$ cat src/rtl/au_dac_formatter.sv
// Multi-channel FIR-to-DAC output stage: sample-rate strobe, per-sample gain,
// round/saturate to offset binary, per-channel DAC code hold and clip counter.
module au_dac_formatter #(
    parameter int CLK_DIV = 1250,
    parameter int IN_W    = 24,
    parameter int OUT_W   = 10,
    parameter int CH      = 2,
    parameter bit INVERT  = 1'b1,
    localparam int CHW    = (CH > 1) ? $clog2(CH) : 1
) (
    input  logic                sys_clk,
    input  logic                sys_rst,
    input  logic [IN_W-1:0]     din,
    input  logic                din_vld,
    input  logic [CHW-1:0]      din_ch,
    input  logic [2:0]          gain_sel,
    output logic                sample_tick,
    output logic                dac_clk,
    output logic [CH*OUT_W-1:0] dac_dat,
    output logic                dac_upd,
    output logic [15:0]         ovf_cnt
);

    localparam int CNT_W = (CLK_DIV > 1) ? $clog2(CLK_DIV) : 1;
    localparam logic [CNT_W-1:0] CNT_LAST = CNT_W'(CLK_DIV - 1);
    localparam int PW = IN_W + 10;
    localparam logic signed [PW-1:0] RND     = PW'(64);
    localparam logic signed [PW-1:0] SAT_MAX = {{11{1'b0}}, {(IN_W-1){1'b1}}};
    localparam logic signed [PW-1:0] SAT_MIN = {{11{1'b1}}, {(IN_W-1){1'b0}}};
    localparam logic [OUT_W-1:0] ZERO_CODE = INVERT ? {1'b0, {(OUT_W-1){1'b1}}}
                                                    : {1'b1, {(OUT_W-1){1'b0}}};

    // ---------------- sample-rate strobe and frame-aligned gain ----------------
    logic [CNT_W-1:0] cnt_q, cnt_d;
    logic             tick_q, tick_d;
    logic [2:0]       gain_q, gain_d;

    always_comb begin
        cnt_d  = (cnt_q == CNT_LAST) ? '0 : cnt_q + 1'b1;
        tick_d = (cnt_d == CNT_LAST);
        gain_d = tick_q ? gain_sel : gain_q;
    end

    always_ff @(posedge sys_clk or posedge sys_rst) begin
        if (sys_rst) begin
            cnt_q  <= '0;
            tick_q <= 1'b0;
            gain_q <= 3'd3;
        end else begin
            cnt_q  <= cnt_d;
            tick_q <= tick_d;
            gain_q <= gain_d;
        end
    end

    // ---------------- S1: channel qualify and gain multiply ----------------
    // din_vld is a valid-only strobe with no ready: every qualified beat is
    // consumed, one sample per cycle, and the pipeline never stalls.
    logic                  ch_ok;
    logic [3:0]            gain_p1;
    logic [9:0]            gmul;
    logic signed [PW-1:0]  din_x, gmul_x, prod;
    logic                  v1_q;
    logic [CHW-1:0]        ch1_q;
    logic signed [PW-1:0]  p_q;

    generate
        if ((1 << CHW) == CH) begin : g_ch_full
            assign ch_ok = 1'b1;
        end else begin : g_ch_part
            assign ch_ok = ({1'b0, din_ch} < (CHW+1)'(CH));
        end
    endgenerate

    always_comb begin
        gain_p1 = {1'b0, gain_q} + 4'd1;
        gmul    = {1'b0, gain_p1, 5'b00000};   // (gain_q+1)*32, Q2.7
        din_x   = {{10{din[IN_W-1]}}, din};
        gmul_x  = {{(PW-10){1'b0}}, gmul};
        prod    = din_x * gmul_x;
    end

    always_ff @(posedge sys_clk or posedge sys_rst) begin
        if (sys_rst) begin
            v1_q  <= 1'b0;
            ch1_q <= '0;
            p_q   <= '0;
        end else begin
            v1_q <= din_vld & ch_ok;
            if (din_vld && ch_ok) begin
                ch1_q <= din_ch;
                p_q   <= prod;
            end
        end
    end

    // ---------------- S2: round, saturate, format, lane write ----------------
    logic signed [PW-1:0]  sum, r_full;
    logic                  clip_hi, clip_lo;
    logic [OUT_W-1:0]      code;
    logic [CH*OUT_W-1:0]   dac_q, dac_d;
    logic                  upd_q;
    logic [15:0]           ovf_q, ovf_d;

    always_comb begin
        sum     = p_q + RND;
        r_full  = sum >>> 7;
        clip_hi = (r_full > SAT_MAX);
        clip_lo = (r_full < SAT_MIN);
        code    = r_full[IN_W-1 -: OUT_W];
        if (clip_hi) begin
            code = {1'b0, {(OUT_W-1){1'b1}}};
        end else if (clip_lo) begin
            code = {1'b1, {(OUT_W-1){1'b0}}};
        end
        code[OUT_W-1] = ~code[OUT_W-1];
        if (INVERT) begin
            code = ~code;
        end

        dac_d = dac_q;
        if (v1_q) begin
            for (int n = 0; n < CH; n++) begin
                if (ch1_q == CHW'(n)) begin
                    dac_d[n*OUT_W +: OUT_W] = code;
                end
            end
        end

        ovf_d = ovf_q;
        if (v1_q && (clip_hi || clip_lo) && (ovf_q != 16'hFFFF)) begin
            ovf_d = ovf_q + 16'd1;
        end
    end

    always_ff @(posedge sys_clk or posedge sys_rst) begin
        if (sys_rst) begin
            dac_q <= {CH{ZERO_CODE}};
            upd_q <= 1'b0;
            ovf_q <= '0;
        end else begin
            dac_q <= dac_d;
            upd_q <= v1_q;
            ovf_q <= ovf_d;
        end
    end

    assign sample_tick = tick_q;
    assign dac_clk     = ~sys_clk;
    assign dac_dat     = dac_q;
    assign dac_upd     = upd_q;
    assign ovf_cnt     = ovf_q;

endmodule

$ cat config.mk
export PLATFORM = asap7
export DESIGN_NAME = au_dac_formatter
export DESIGN_NICKNAME = d
export VERILOG_FILES = /design/src/rtl/au_dac_formatter.sv
export SDC_FILE = /design/constraint.sdc
export NUM_CORES = 1
export LEC_CHECK = 0
export BUFFER_PORTS_ARGS = -buffer_cell BUFx2_ASAP7_75t_R
export CAP_MARGIN = 10
export CELL_PAD_IN_SITES_DETAIL_PLACEMENT = 1
export CELL_PAD_IN_SITES_GLOBAL_PLACEMENT = 1
export CORE_MARGIN = 1.5
export CORE_UTILIZATION = 35
export CORNER = WC
export CTS_CLUSTER_DIAMETER = 20
export CTS_CLUSTER_SIZE = 40
export DETAILED_ROUTE_END_ITERATION = 7
export GPL_ROUTABILITY_DRIVEN = 0
export PLACE_DENSITY = 0.74
export SETUP_SLACK_MARGIN = 10.0
export SYNTH_ARGS = -nofsm -noshare
export SYNTH_HDL_FRONTEND = slang
export SYNTH_SLANG_ARGS = --single-unit
$ cat constraint.sdc
# times in ps, capacitances in fF
create_clock -name sys_clk -period 1360 [get_ports sys_clk]
set_input_delay 272 -clock sys_clk [delete_from_list [all_inputs] [get_ports sys_clk]]
set_output_delay 272 -clock sys_clk [all_outputs]
set_load 2 [all_outputs]
==> metrics.txt, run 1 <==
core box area approximately 290 sq um; antenna viol nets, final 0; run status finished, final reports clean; Cell Rows 63; all-layer global routing usage 0.0630; R2R Path End p_q[29]; worst setup skew after layout 9.93 ps; overall overflow remaining after global route 0; vias after detailed routing about 7600; Setup-failing EPs final 0; total area of sequential cells roughly 30 sq um; Worst EP required 1088 ps; CP max-delay cell BUFx4_ASAP7_75t_R; routed wire length 2130 um; yosys warns 1; element type at the critical path start clock port; Initial Util 0.355; Gates resized, CTS repair 0; sequential fraction of the synthesis area 0.291; average wire per cell in the routed design 2.01 um; final slew viol count 0; average via count per standard cell a little over 7; Crit path largest cell delay 61 ps; Worst path most repeated cell BUFx4_ASAP7_75t_R; worst r2r src gain_q[1]; max_cap viols 0; cell type contributing the most total cell area after synthesis DFFASRHQNx1_ASAP7_75t_R; Port-buffer cells between 60 and 70; number of buffers created by CTS 9; cells along the critical path BUFx4 -> BUFx4 -> INVx1 -> BUFx2; top cell type's share of synthesized area 0.291; vias in the first global route approximately 7000; unrepaired setup endpoints after global routing false; first-pass iteration count of the detailed router 3; main flop type after synthesis DFFASRHQNx1_ASAP7_75t_R; fraction of final layout cells sized beyond drive strength 1 0.413; wire length of the first global-routing pass 3450 um; cells after synthesis around 800; Final Hold Fails 0; overall die area ~410 sq um; Power Dens Cells roughly 1200 mW/mm^2; mean cell area of the mapped netlist 0.131 sq um; reported leakage power between 1000 and 1500 nW; critical path start-end classification clock port to output pin; area occupied by multi-input gates roughly 67 sq um; number of flip-flops and latches in the synthesized netlist 80; number of filler cells placed in the layout 1853; Antenna diodes 0; clock latency of the later-clocked register in the worst-skew pair 100 ps; Die H roughly 20 um; # H-tree levels 3; terminating pin of the worst hold path p_q[8]; post-synth design cell area roughly 100 sq um; drc violations 0; Die X-Extent 20.3 um; post-route setup TNS 0 ps; end-of-flow core utilization 0.397; Post-CTS Repair Setup Buffers 0; Starting DRT DRC Count ~190; FF-to-FF setup slack ~270 ps; commonest cells in the synthesized netlist INVx1_ASAP7_75t_R (82), DFFASRHQNx1_ASAP7_75t_R (80), OA21x2_ASAP7_75t_R (68); maximum fanout count along the critical path 13; actual slew at the worst max-slew pin roughly 220 ps; Syn-to-layout area delta 11.7%; overall power around 0.14 mW; headroom to the max-slew limit 0.309; Total Nets Final between 900 and 1000; worst hold path cell count 1; hold_buf cts 0; Yosys cell types 38; CTS tree done; I/O pin count 70; clock root buffer BUFx4_ASAP7_75t_R; fraction of registers with async set or reset after synthesis 1.00; path class of the lowest-slack min-delay path flop to flop; maximum buffer depth of the clock tree 2; largest net degree at the start of global routing 42; hold_sp p_q[8]; clock slew at the register clock pins of the worst setup and hold paths around 45 ps; arrival time of data at the critical path endpoint 840 ps; Max rail drop VDD roughly 0.49 mV; most common cell in the synthesized netlist INVx1_ASAP7_75t_R; detailed-placement wirelength estimate 1650 um; kind of capture point of the worst setup path output pin; Area contributors post-synth DFFASRHQNx1_ASAP7_75t_R (29%), OA21x2_ASAP7_75t_R (6.7%), MAJx2_ASAP7_75t_R (5.9%); number of cells traversed by the worst register-to-register path 15
-- area by class of cell --
type,instances,share of cell area
multi-input cells,593,0.578
flip-flops and latches,80,0.261
repair buffers,77,0.0484
well taps,126,0.0316
inverters,81,0.0311
tie cells,80,0.0301
clock inverters,8,0.0118
clock buffers,10,0.00852
-- cells by family (layout without fill, tap and decap cells) --
family | after synthesis | in the layout | synth area share
DFF | 80 | 80 | 0.291
buffers and inverters | 123 | 176 | 0.0631
and+or+nand+nor | 242 | 242 | 0.213
other | 1 | 80 | 0.000420
adders and majority gates | 70 | 70 | 0.104
AOI/OAI and AO/OA | 215 | 215 | 0.226
xor gates and xnor gates | 66 | 66 | 0.102
-- worst max path at each step --
stage | cells after the start | start | slack (ps) | end
floorplan | 16 | din[1] | 280 | p_q[29]
global placement | 16 | din[1] | 226 | p_q[29]
detailed placement | 16 | din[1] | 208 | p_q[29]
CTS | 4 | sys_clk | 242 | dac_clk
global route | 15 | gain_q[1] | 232 | p_q[29]
finish | 4 | sys_clk | 248 | dac_clk
-- report_power, final --
group	leakage [nW]	total, mW	internal (mW)	switching (mW)
clock network	34.0	0.0399	0.0139	0.0259
logic	1040	0.0420	0.0195	0.0214
registers	186	0.0550	0.0501	0.00468
total	1260	0.137	0.0836	0.0520
-- critical path: cells and delay by family --
family / cells / cell delay [ps]
buf+inv: 4 / 157
-- state kept, by name, summed over array words and instances, names as in the netlist --
| signal | cells |
|---|---|
| sample_tick | 1 |
| v1_q | 1 |
| dac_dat | 20 |
| gain_q | 3 |
| dac_upd | 1 |
| ch1_q | 1 |
| cnt_q | 11 |
| p_q | 26 |
| ovf_cnt | 16 |
-- stage by stage --
step	worst slack, ps	instances	area, sq um	hold slack [ps]
2_1_floorplan	280	876	108	78.4
3_3_place_gp	226	1039	114	82.8
3_5_place_dp	208	1039	114	86.7
4_1_cts	242	1055	116	85.8
5_1_grt	232	1055	116	90.2
6_report	248	1055	116	85.2
-- placed cells by master, fill, tap and decap left out, drive strengths merged, types with 40 or more instances in the layout --
cell type	count
AND2	59
AO21	58
AO32	43
BUF	87
DFFASRHQN	80
INV	87
MAJ	47
NAND2	49
OA21	68
TIEHI	80
XNOR2	40
-- routing by layer --
layer / global-route usage / wire (um) / part of all wire / vias to the layer above
M1: - / - / - / 2893
M2: 0.158 / 951 / 0.45 / 4337
M3: 0.121 / 993 / 0.47 / 325
M4: 0.0157 / 144 / 0.068 / 36
M5: 0.0121 / 37 / 0.017 / 0
M6: 0 / 0 / 0 / 0
M7: 0 / 0 / 0 / -
Note: power is estimated with default switching activity, not from simulation.
==> run 2: changes to the inputs <==
==> constraint.sdc (replaced) <==
# times in ps, capacitances in fF
create_clock -name sys_clk -period 1120 [get_ports sys_clk]
set_input_delay 224 -clock sys_clk [delete_from_list [all_inputs] [get_ports sys_clk]]
set_output_delay 224 -clock sys_clk [all_outputs]
set_load 2 [all_outputs]
==> run 2 against run 1 <==
  * Sequential power is 21% higher
  * Critical path depth is 12 higher
  * Combinational power is 21% higher
  * Critical path type is now flop to flop
  * Sequential share of layout area hardly changed
  * Via count hardly changed
  * Hold slack worse by 1.8 ps
  * Cell count is 0.28% higher
  * Clock-buffer cell count stayed put
  * Setup slack worse by 110 ps
  * Flip-flop and latch count stayed put
  * Utilization hardly changed
  * Largest power group unchanged
==> metrics.txt, run 2 (synthesized netlist as in run 1, its figures left out) <==
run status finished, final reports clean; maximum fanout count along the critical path 22 (+9); Cell Rows 63 (unchanged); Final Hold Fails 0 (unchanged); dpl cells 1042 (+0.29%); Worst EP required 1190 ps (+102 ps); final worst setup slack 134 ps (-114 ps); maximum achievable frequency slightly above 1 GHz; first-pass iteration count of the detailed router 3 (unchanged); FF-to-FF setup slack 134 ps (-131 ps); number of cells traversed by the worst register-to-register path 16 (+1); worst hold slack after final layout 83.4 ps (-1.85 ps); overall overflow remaining after global route 0 (unchanged); headroom to the max-slew limit 0.340 (+0.0317); routed wire length 2130 um (+0.19%); maximum buffer depth of the clock tree 2 (unchanged); Antenna diodes 0 (unchanged); clock root buffer BUFx4_ASAP7_75t_R; share of power burned in registers 0.411 (+0.009); max reg flops 26 (unchanged); vias after detailed routing 7586 (-0.066%); area occupied by multi-input gates 67.2 sq um (unchanged); internal power of the cells 0.100 mW (+20%); terminating pin of the worst hold path p_q[8]; Switching Power 0.0607 mW (+17%); Syn-to-layout area delta 11.7% (about the same); hold_buf cts 0 (unchanged); detailed-placement wirelength estimate 1640 um (-0.62%); drc violations 0 (unchanged); unrepaired setup endpoints after global routing false; number of filler cells placed in the layout 1847 (-0.32%); Initial Util 0.355 (unchanged); element type at the critical path start flop; post-route setup TNS 0 ps (unchanged); Starting DRT DRC Count 224 (+19%); fraction of final layout cells sized beyond drive strength 1 0.415 (+0.00189); I/O pin count 70 (unchanged); Port-buffer cells 69 (unchanged); max_cap viols 0 (unchanged); arrival time of data at the critical path endpoint 1056 ps (+216 ps); path class of the lowest-slack min-delay path flop to flop; vias in the first global route 6989 (-0.26%); register bank with the most flops p_q; all-layer global routing usage 0.0630 (about the same); R2R Path End p_q[29]; Power Dens Cells 1390 mW/mm^2 (+19%); Switching Fraction 0.374 (-0.00603); worst hold path cell count 1 (unchanged); Worst setup startpoint gain_q[0]; post-layout min period approximately 990 ps; Setup-failing EPs final 0 (unchanged); Post-CTS Repair Setup Buffers 0 (unchanged); antenna viol nets, final 0 (unchanged); Total Nets Final 981 (+0.31%); overall die area 410 sq um (unchanged); worst r2r src gain_q[0]; average wire per cell in the routed design 2.01 um (about the same); Comb power frac 0.312 (+0.005); core box area 293 sq um (unchanged); number of buffers created by CTS 9 (unchanged); clock network fraction of design power 0.276 (-0.016); actual slew at the worst max-slew pin 211 ps (-10.2 ps); wire length of the first global-routing pass 3440 um (-0.41%); Tcrit/Tclk final 0.880; hold_sp p_q[8]; total area of sequential cells 30.3 sq um (unchanged); # H-tree levels 3 (unchanged); kind of capture point of the worst setup path flop; Max rail drop VDD 0.453 mV (-8.2%); clock latency of the later-clocked register in the worst-skew pair 99 ps (about the same); critical path start-end classification flop to flop; largest net degree at the start of global routing 52 (+24%); final slew viol count 0 (unchanged); worst setup skew after layout 7.75 ps (-2.18 ps); reported leakage power 1260 nW (-0.12%); CTS tree done; Die X-Extent 20.3 um (unchanged); commonest non-fill, non-tap cells in the layout BUFx2_ASAP7_75t_R (81), DFFASRHQNx1_ASAP7_75t_R (80), TIEHIx1_ASAP7_75t_R (80); pre-CTS WS 59.3 ps (-149 ps); Gates resized, CTS repair 0 (unchanged); Die H 20.3 um (unchanged); average via count per standard cell 7.17 (-0.35%); clock slew at the register clock pins of the worst setup and hold paths 45 ps (about the same); most frequent standard cell in the layout excluding fill and tap cells BUFx2_ASAP7_75t_R; final instance count without filler cells 1058 (+0.28%)
==> run 2: worst max path at each step <==
stage,end,cells past startpoint
after floorplan,p_q[29],16
after global placement,p_q[29],16
after detailed placement,p_q[29],16
after CTS,p_q[29],16
after global routing,p_q[29],16
final,p_q[29],16
==> run 2: power groups by stage <==
stage	Combinational, mW	Sequential (mW)	Clock, mW
final	0.0507	0.0668	0.0448
after floorplan	0.0389	0.0678	0.000866
after CTS	0.0514	0.0669	0.0461
after global placement	0.0508	0.0682	0.00177
after global routing	0.0540	0.0675	0.0482
after detailed placement	0.0513	0.0685	0.00177
==> run 2: area by class of cell <==
cell class | count | share of cell area
Tap cell | 126 | 0.0316
Sequential cell | 80 | 0.261
Multi-Input combinational cell | 593 | 0.578
Inverter | 81 | 0.0311
Timing Repair Buffer | 80 | 0.0501
Tie cell | 80 | 0.0301
Clock inverter | 8 | 0.0104
Clock buffer | 10 | 0.00852
==> run 2: critical path, stage by stage (launching register included) <==
cell	delay (ps)
DFFASRHQNx1_ASAP7_75t_R	104
BUFx2_ASAP7_75t_R	68
INVx1_ASAP7_75t_R	28
AND2x2_ASAP7_75t_R	71
AO32x1_ASAP7_75t_R	65
AO21x1_ASAP7_75t_R	42
FAx1_ASAP7_75t_R	132
INVx1_ASAP7_75t_R	33
FAx1_ASAP7_75t_R	43
MAJx2_ASAP7_75t_R	59
OA21x2_ASAP7_75t_R	41
OR5x1_ASAP7_75t_R	66
AND4x1_ASAP7_75t_R	37
OA31x2_ASAP7_75t_R	45
OA21x2_ASAP7_75t_R	40
XOR2x2_ASAP7_75t_R	48
OA21x2_ASAP7_75t_R	29
==> run 2: metrics by stage <==
stage                     instance area (sq um)  power [mW]  utilization
after floorplan                             108       0.108            -
after global placement                      114       0.121        0.390
after detailed placement                    114       0.122        0.390
after CTS                                   116       0.164        0.397
after global routing                        116       0.170        0.397
final                                       116       0.162        0.397
==> run 2: per-layer routing <==
layer	up-vias	routed length [um]	track usage
M1	2900	-	-
M2	4348	948	0.158
M3	300	1010	0.121
M4	38	135	0.0166
M5	0	37	0.0117
M6	0	0	0
M7	-	0	0
==> run 3: changes to the inputs <==
--- a/config.mk
+++ b/config.mk
@@ -10,13 +10,13 @@
 export CELL_PAD_IN_SITES_DETAIL_PLACEMENT = 1
 export CELL_PAD_IN_SITES_GLOBAL_PLACEMENT = 1
 export CORE_MARGIN = 1.5
-export CORE_UTILIZATION = 35
+export CORE_UTILIZATION = 30
 export CORNER = WC
 export CTS_CLUSTER_DIAMETER = 20
 export CTS_CLUSTER_SIZE = 40
 export DETAILED_ROUTE_END_ITERATION = 7
 export GPL_ROUTABILITY_DRIVEN = 0
-export PLACE_DENSITY = 0.74
+export PLACE_DENSITY_LB_ADDON = 0.1
 export SETUP_SLACK_MARGIN = 10.0
 export SYNTH_ARGS = -nofsm -noshare
 export SYNTH_HDL_FRONTEND = slang
==> run 3 against run 2 <==
  * Hold slack worse by 1.2 ps
  * Total power up 1.8%
  * Utilization down 5.5 points
  * First-iteration DRC count down 45%
  * Clock-buffer cell count up 4
==> metrics.txt, run 3 (synthesized netlist as in run 1, its figures left out) <==
run status finished, final reports clean; cells along the critical path BUFx2 -> INVx1 -> OA21x2 -> AO32x1 -> AO21x1 -> FAx1 -> INVx1 -> FAx1 -> MAJx2 -> OA21x2 -> OR5x1 -> AND4x1 -> OA31x2 -> OA21x2 -> XOR2x2 -> OA21x2; post-layout min period 955 ps (-31.3 ps); WL M3 1100 um (+8.8%); Die X-Extent 21.6 um (+6.8%); kind of capture point of the worst setup path flop; Setup-failing EPs final 0 (unchanged); Routed M2 length 1100 um (+16%); fraction of final layout cells sized beyond drive strength 1 0.416 (+0.00107); I/O pin count 70 (unchanged); critical path start-end classification input pin to flop; routed wire length 2370 um (+12%); overall die area 468 sq um (+14%); post-place instance area 115 sq um (+0.41%); Switching Power 0.0572 mW (-5.9%); average wire per cell in the routed design 2.22 um (+10%); clock latency of the later-clocked register in the worst-skew pair 99 ps (about the same); Starting DRT DRC Count 124 (-45%); vias after detailed routing 7604 (+0.24%); Syn-to-layout area delta 11.9%; path class of the lowest-slack min-delay path flop to flop; wire length of the first global-routing pass 3770 um (+9.5%); maximum fanout count along the critical path 10 (-55%); detailed-placement wirelength estimate 1800 um (+10%); Worst setup startpoint din[1]; post-route setup TNS 0 ps (unchanged); Die H 21.6 um (+6.8%); crit-path leading delay family compound AO/OA/AOI/OAI gates; hold_buf cts 0 (unchanged); share of power burned in registers 0.405 (-0.006); Antenna diodes 0 (unchanged); Total Nets Final 981 (unchanged); all-layer global routing usage 0.0631 (+0.0000831); worst r2r src gain_q[1]; Highest Signal Layer M5; number of buffers created by CTS 9 (unchanged); worst path bufs/invs 3 (unchanged); internal power of the cells 0.107 mW (+6.4%); maximum achievable frequency 1.05 GHz (+3.3%); unrepaired setup endpoints after global routing false; clock network fraction of design power 0.287 (+0.011); actual slew at the worst max-slew pin 200 ps (-11.6 ps); element type at the critical path start input pin; final slew viol count 0 (unchanged); Post-CTS Repair Setup Buffers 0 (unchanged); max_cap viols 0 (unchanged); # H-tree levels 3 (unchanged); dpl cells 1052 (+0.96%); commonest non-fill, non-tap cells in the layout DFFASRHQNx1_ASAP7_75t_R (80), TIEHIx1_ASAP7_75t_R (80), INVx1_ASAP7_75t_R (78); number of filler cells placed in the layout 2049 (+11%); average via count per standard cell 7.12 (-0.70%); arrival time of data at the critical path endpoint 1026 ps (-30 ps); clock root buffer BUFx4_ASAP7_75t_R; maximum buffer depth of the clock tree 2 (unchanged); Gates resized, CTS repair 0 (unchanged); worst setup skew after layout 7.01 ps (-0.747 ps); FF-to-FF setup slack 169 ps (+35 ps); Max rail drop VDD 0.475 mV (+4.9%); core box area 341 sq um (+16%); M4 WL 114 um (-16%); post-layout instance area 117 sq um (+0.18%); largest net degree at the start of global routing 70 (+35%); vias in the first global route 7113 (+1.8%); first-pass iteration count of the detailed router 4 (+1); Comb power frac 0.308 (-0.004); antenna viol nets, final 0 (unchanged); Crit path largest cell delay 135 ps (+3 ps); reported leakage power 1280 nW (+1.0%); headroom to the max-slew limit 0.376 (+0.0361); Worst EP required 1191 ps (about the same); Final Hold Fails 0 (unchanged); Worst path most repeated cell OA21x2_ASAP7_75t_R; clock slew at the register clock pins of the worst setup and hold paths 37 ps (-8 ps); Initial Util 0.305 (-0.0501); CTS tree done; worst hold slack after final layout 82.2 ps (-1.23 ps); hold_sp p_q[8]; register bank with the most flops p_q; end-of-flow core utilization 0.342 (-0.0553); final instance count without filler cells 1068 (+0.95%); Tcrit/Tclk final 0.852 (-0.0280); CP max-delay cell FAx1_ASAP7_75t_R; max reg flops 26 (unchanged); overall overflow remaining after global route 0 (unchanged); Cell Rows 68 (+7.9%); drc violations 0 (unchanged); Power Dens Cells 1420 mW/mm^2 (+1.6%); Port-buffer cells 69 (unchanged); Switching Fraction 0.346 (-0.0282)
## run 3: final timing paths
path / endpoint / cells past startpoint
setup reg to reg: p_q[29] / 15
hold / removal: p_q[8] / 1
hold reg to reg: p_q[8] / 1
min in group asynchronous: cnt_q[0] / 2
setup / recovery: p_q[29] / 16
max in group asynchronous: dac_dat[0] / 3
## run 3: routing by layer
layer  up-vias  track usage
M7           -            0
M6           0            0
M5           0       0.0180
M4          53       0.0163
M3         244        0.117
M2        4407        0.158
M1        2900            -
## run 3: worst register-to-register path: cells and delay by family, from the launching register on
kind                       cells  stage delay, ps
DFF                            1             121
buffers and inverters          2             109
and+or+nand+nor                2             106
adders and majority gates      4             304
xor gates and xnor gates       1              48
AOI/OAI and AO/OA              6             237
## run 3: final cells by class
| cell class | instances | area (sq um) | area share |
|---|---|---|---|
| multi-input combinational | 593 | 67.2 | 0.577 |
| clock buffer | 14 | 1.65 | 0.0141 |
| inverter | 81 | 3.63 | 0.0311 |
| tap | 136 | 3.97 | 0.0340 |
| timing repair buffer | 80 | 5.99 | 0.0514 |
| tie | 80 | 3.50 | 0.0300 |
| clock inverter | 4 | 0.292 | 0.00250 |
| sequential | 80 | 30.3 | 0.260 |
## run 3: through the flow
stage / power [mW] / worst slack [ps]
CTS: 0.168 / 167
finish: 0.165 / 165
detailed placement: 0.122 / 57.8
global route: 0.174 / 136
global placement: 0.122 / 67.9
floorplan: 0.108 / 87.8
## run 3: power by group through the flow
stage | clock network (mW) | registers, mW | logic, mW
floorplan | 0.000866 | 0.0678 | 0.0389
global placement | 0.00177 | 0.0685 | 0.0517
detailed placement | 0.00177 | 0.0686 | 0.0518
CTS | 0.0491 | 0.0671 | 0.0519
global route | 0.0515 | 0.0675 | 0.0545
finish | 0.0474 | 0.0669 | 0.0509
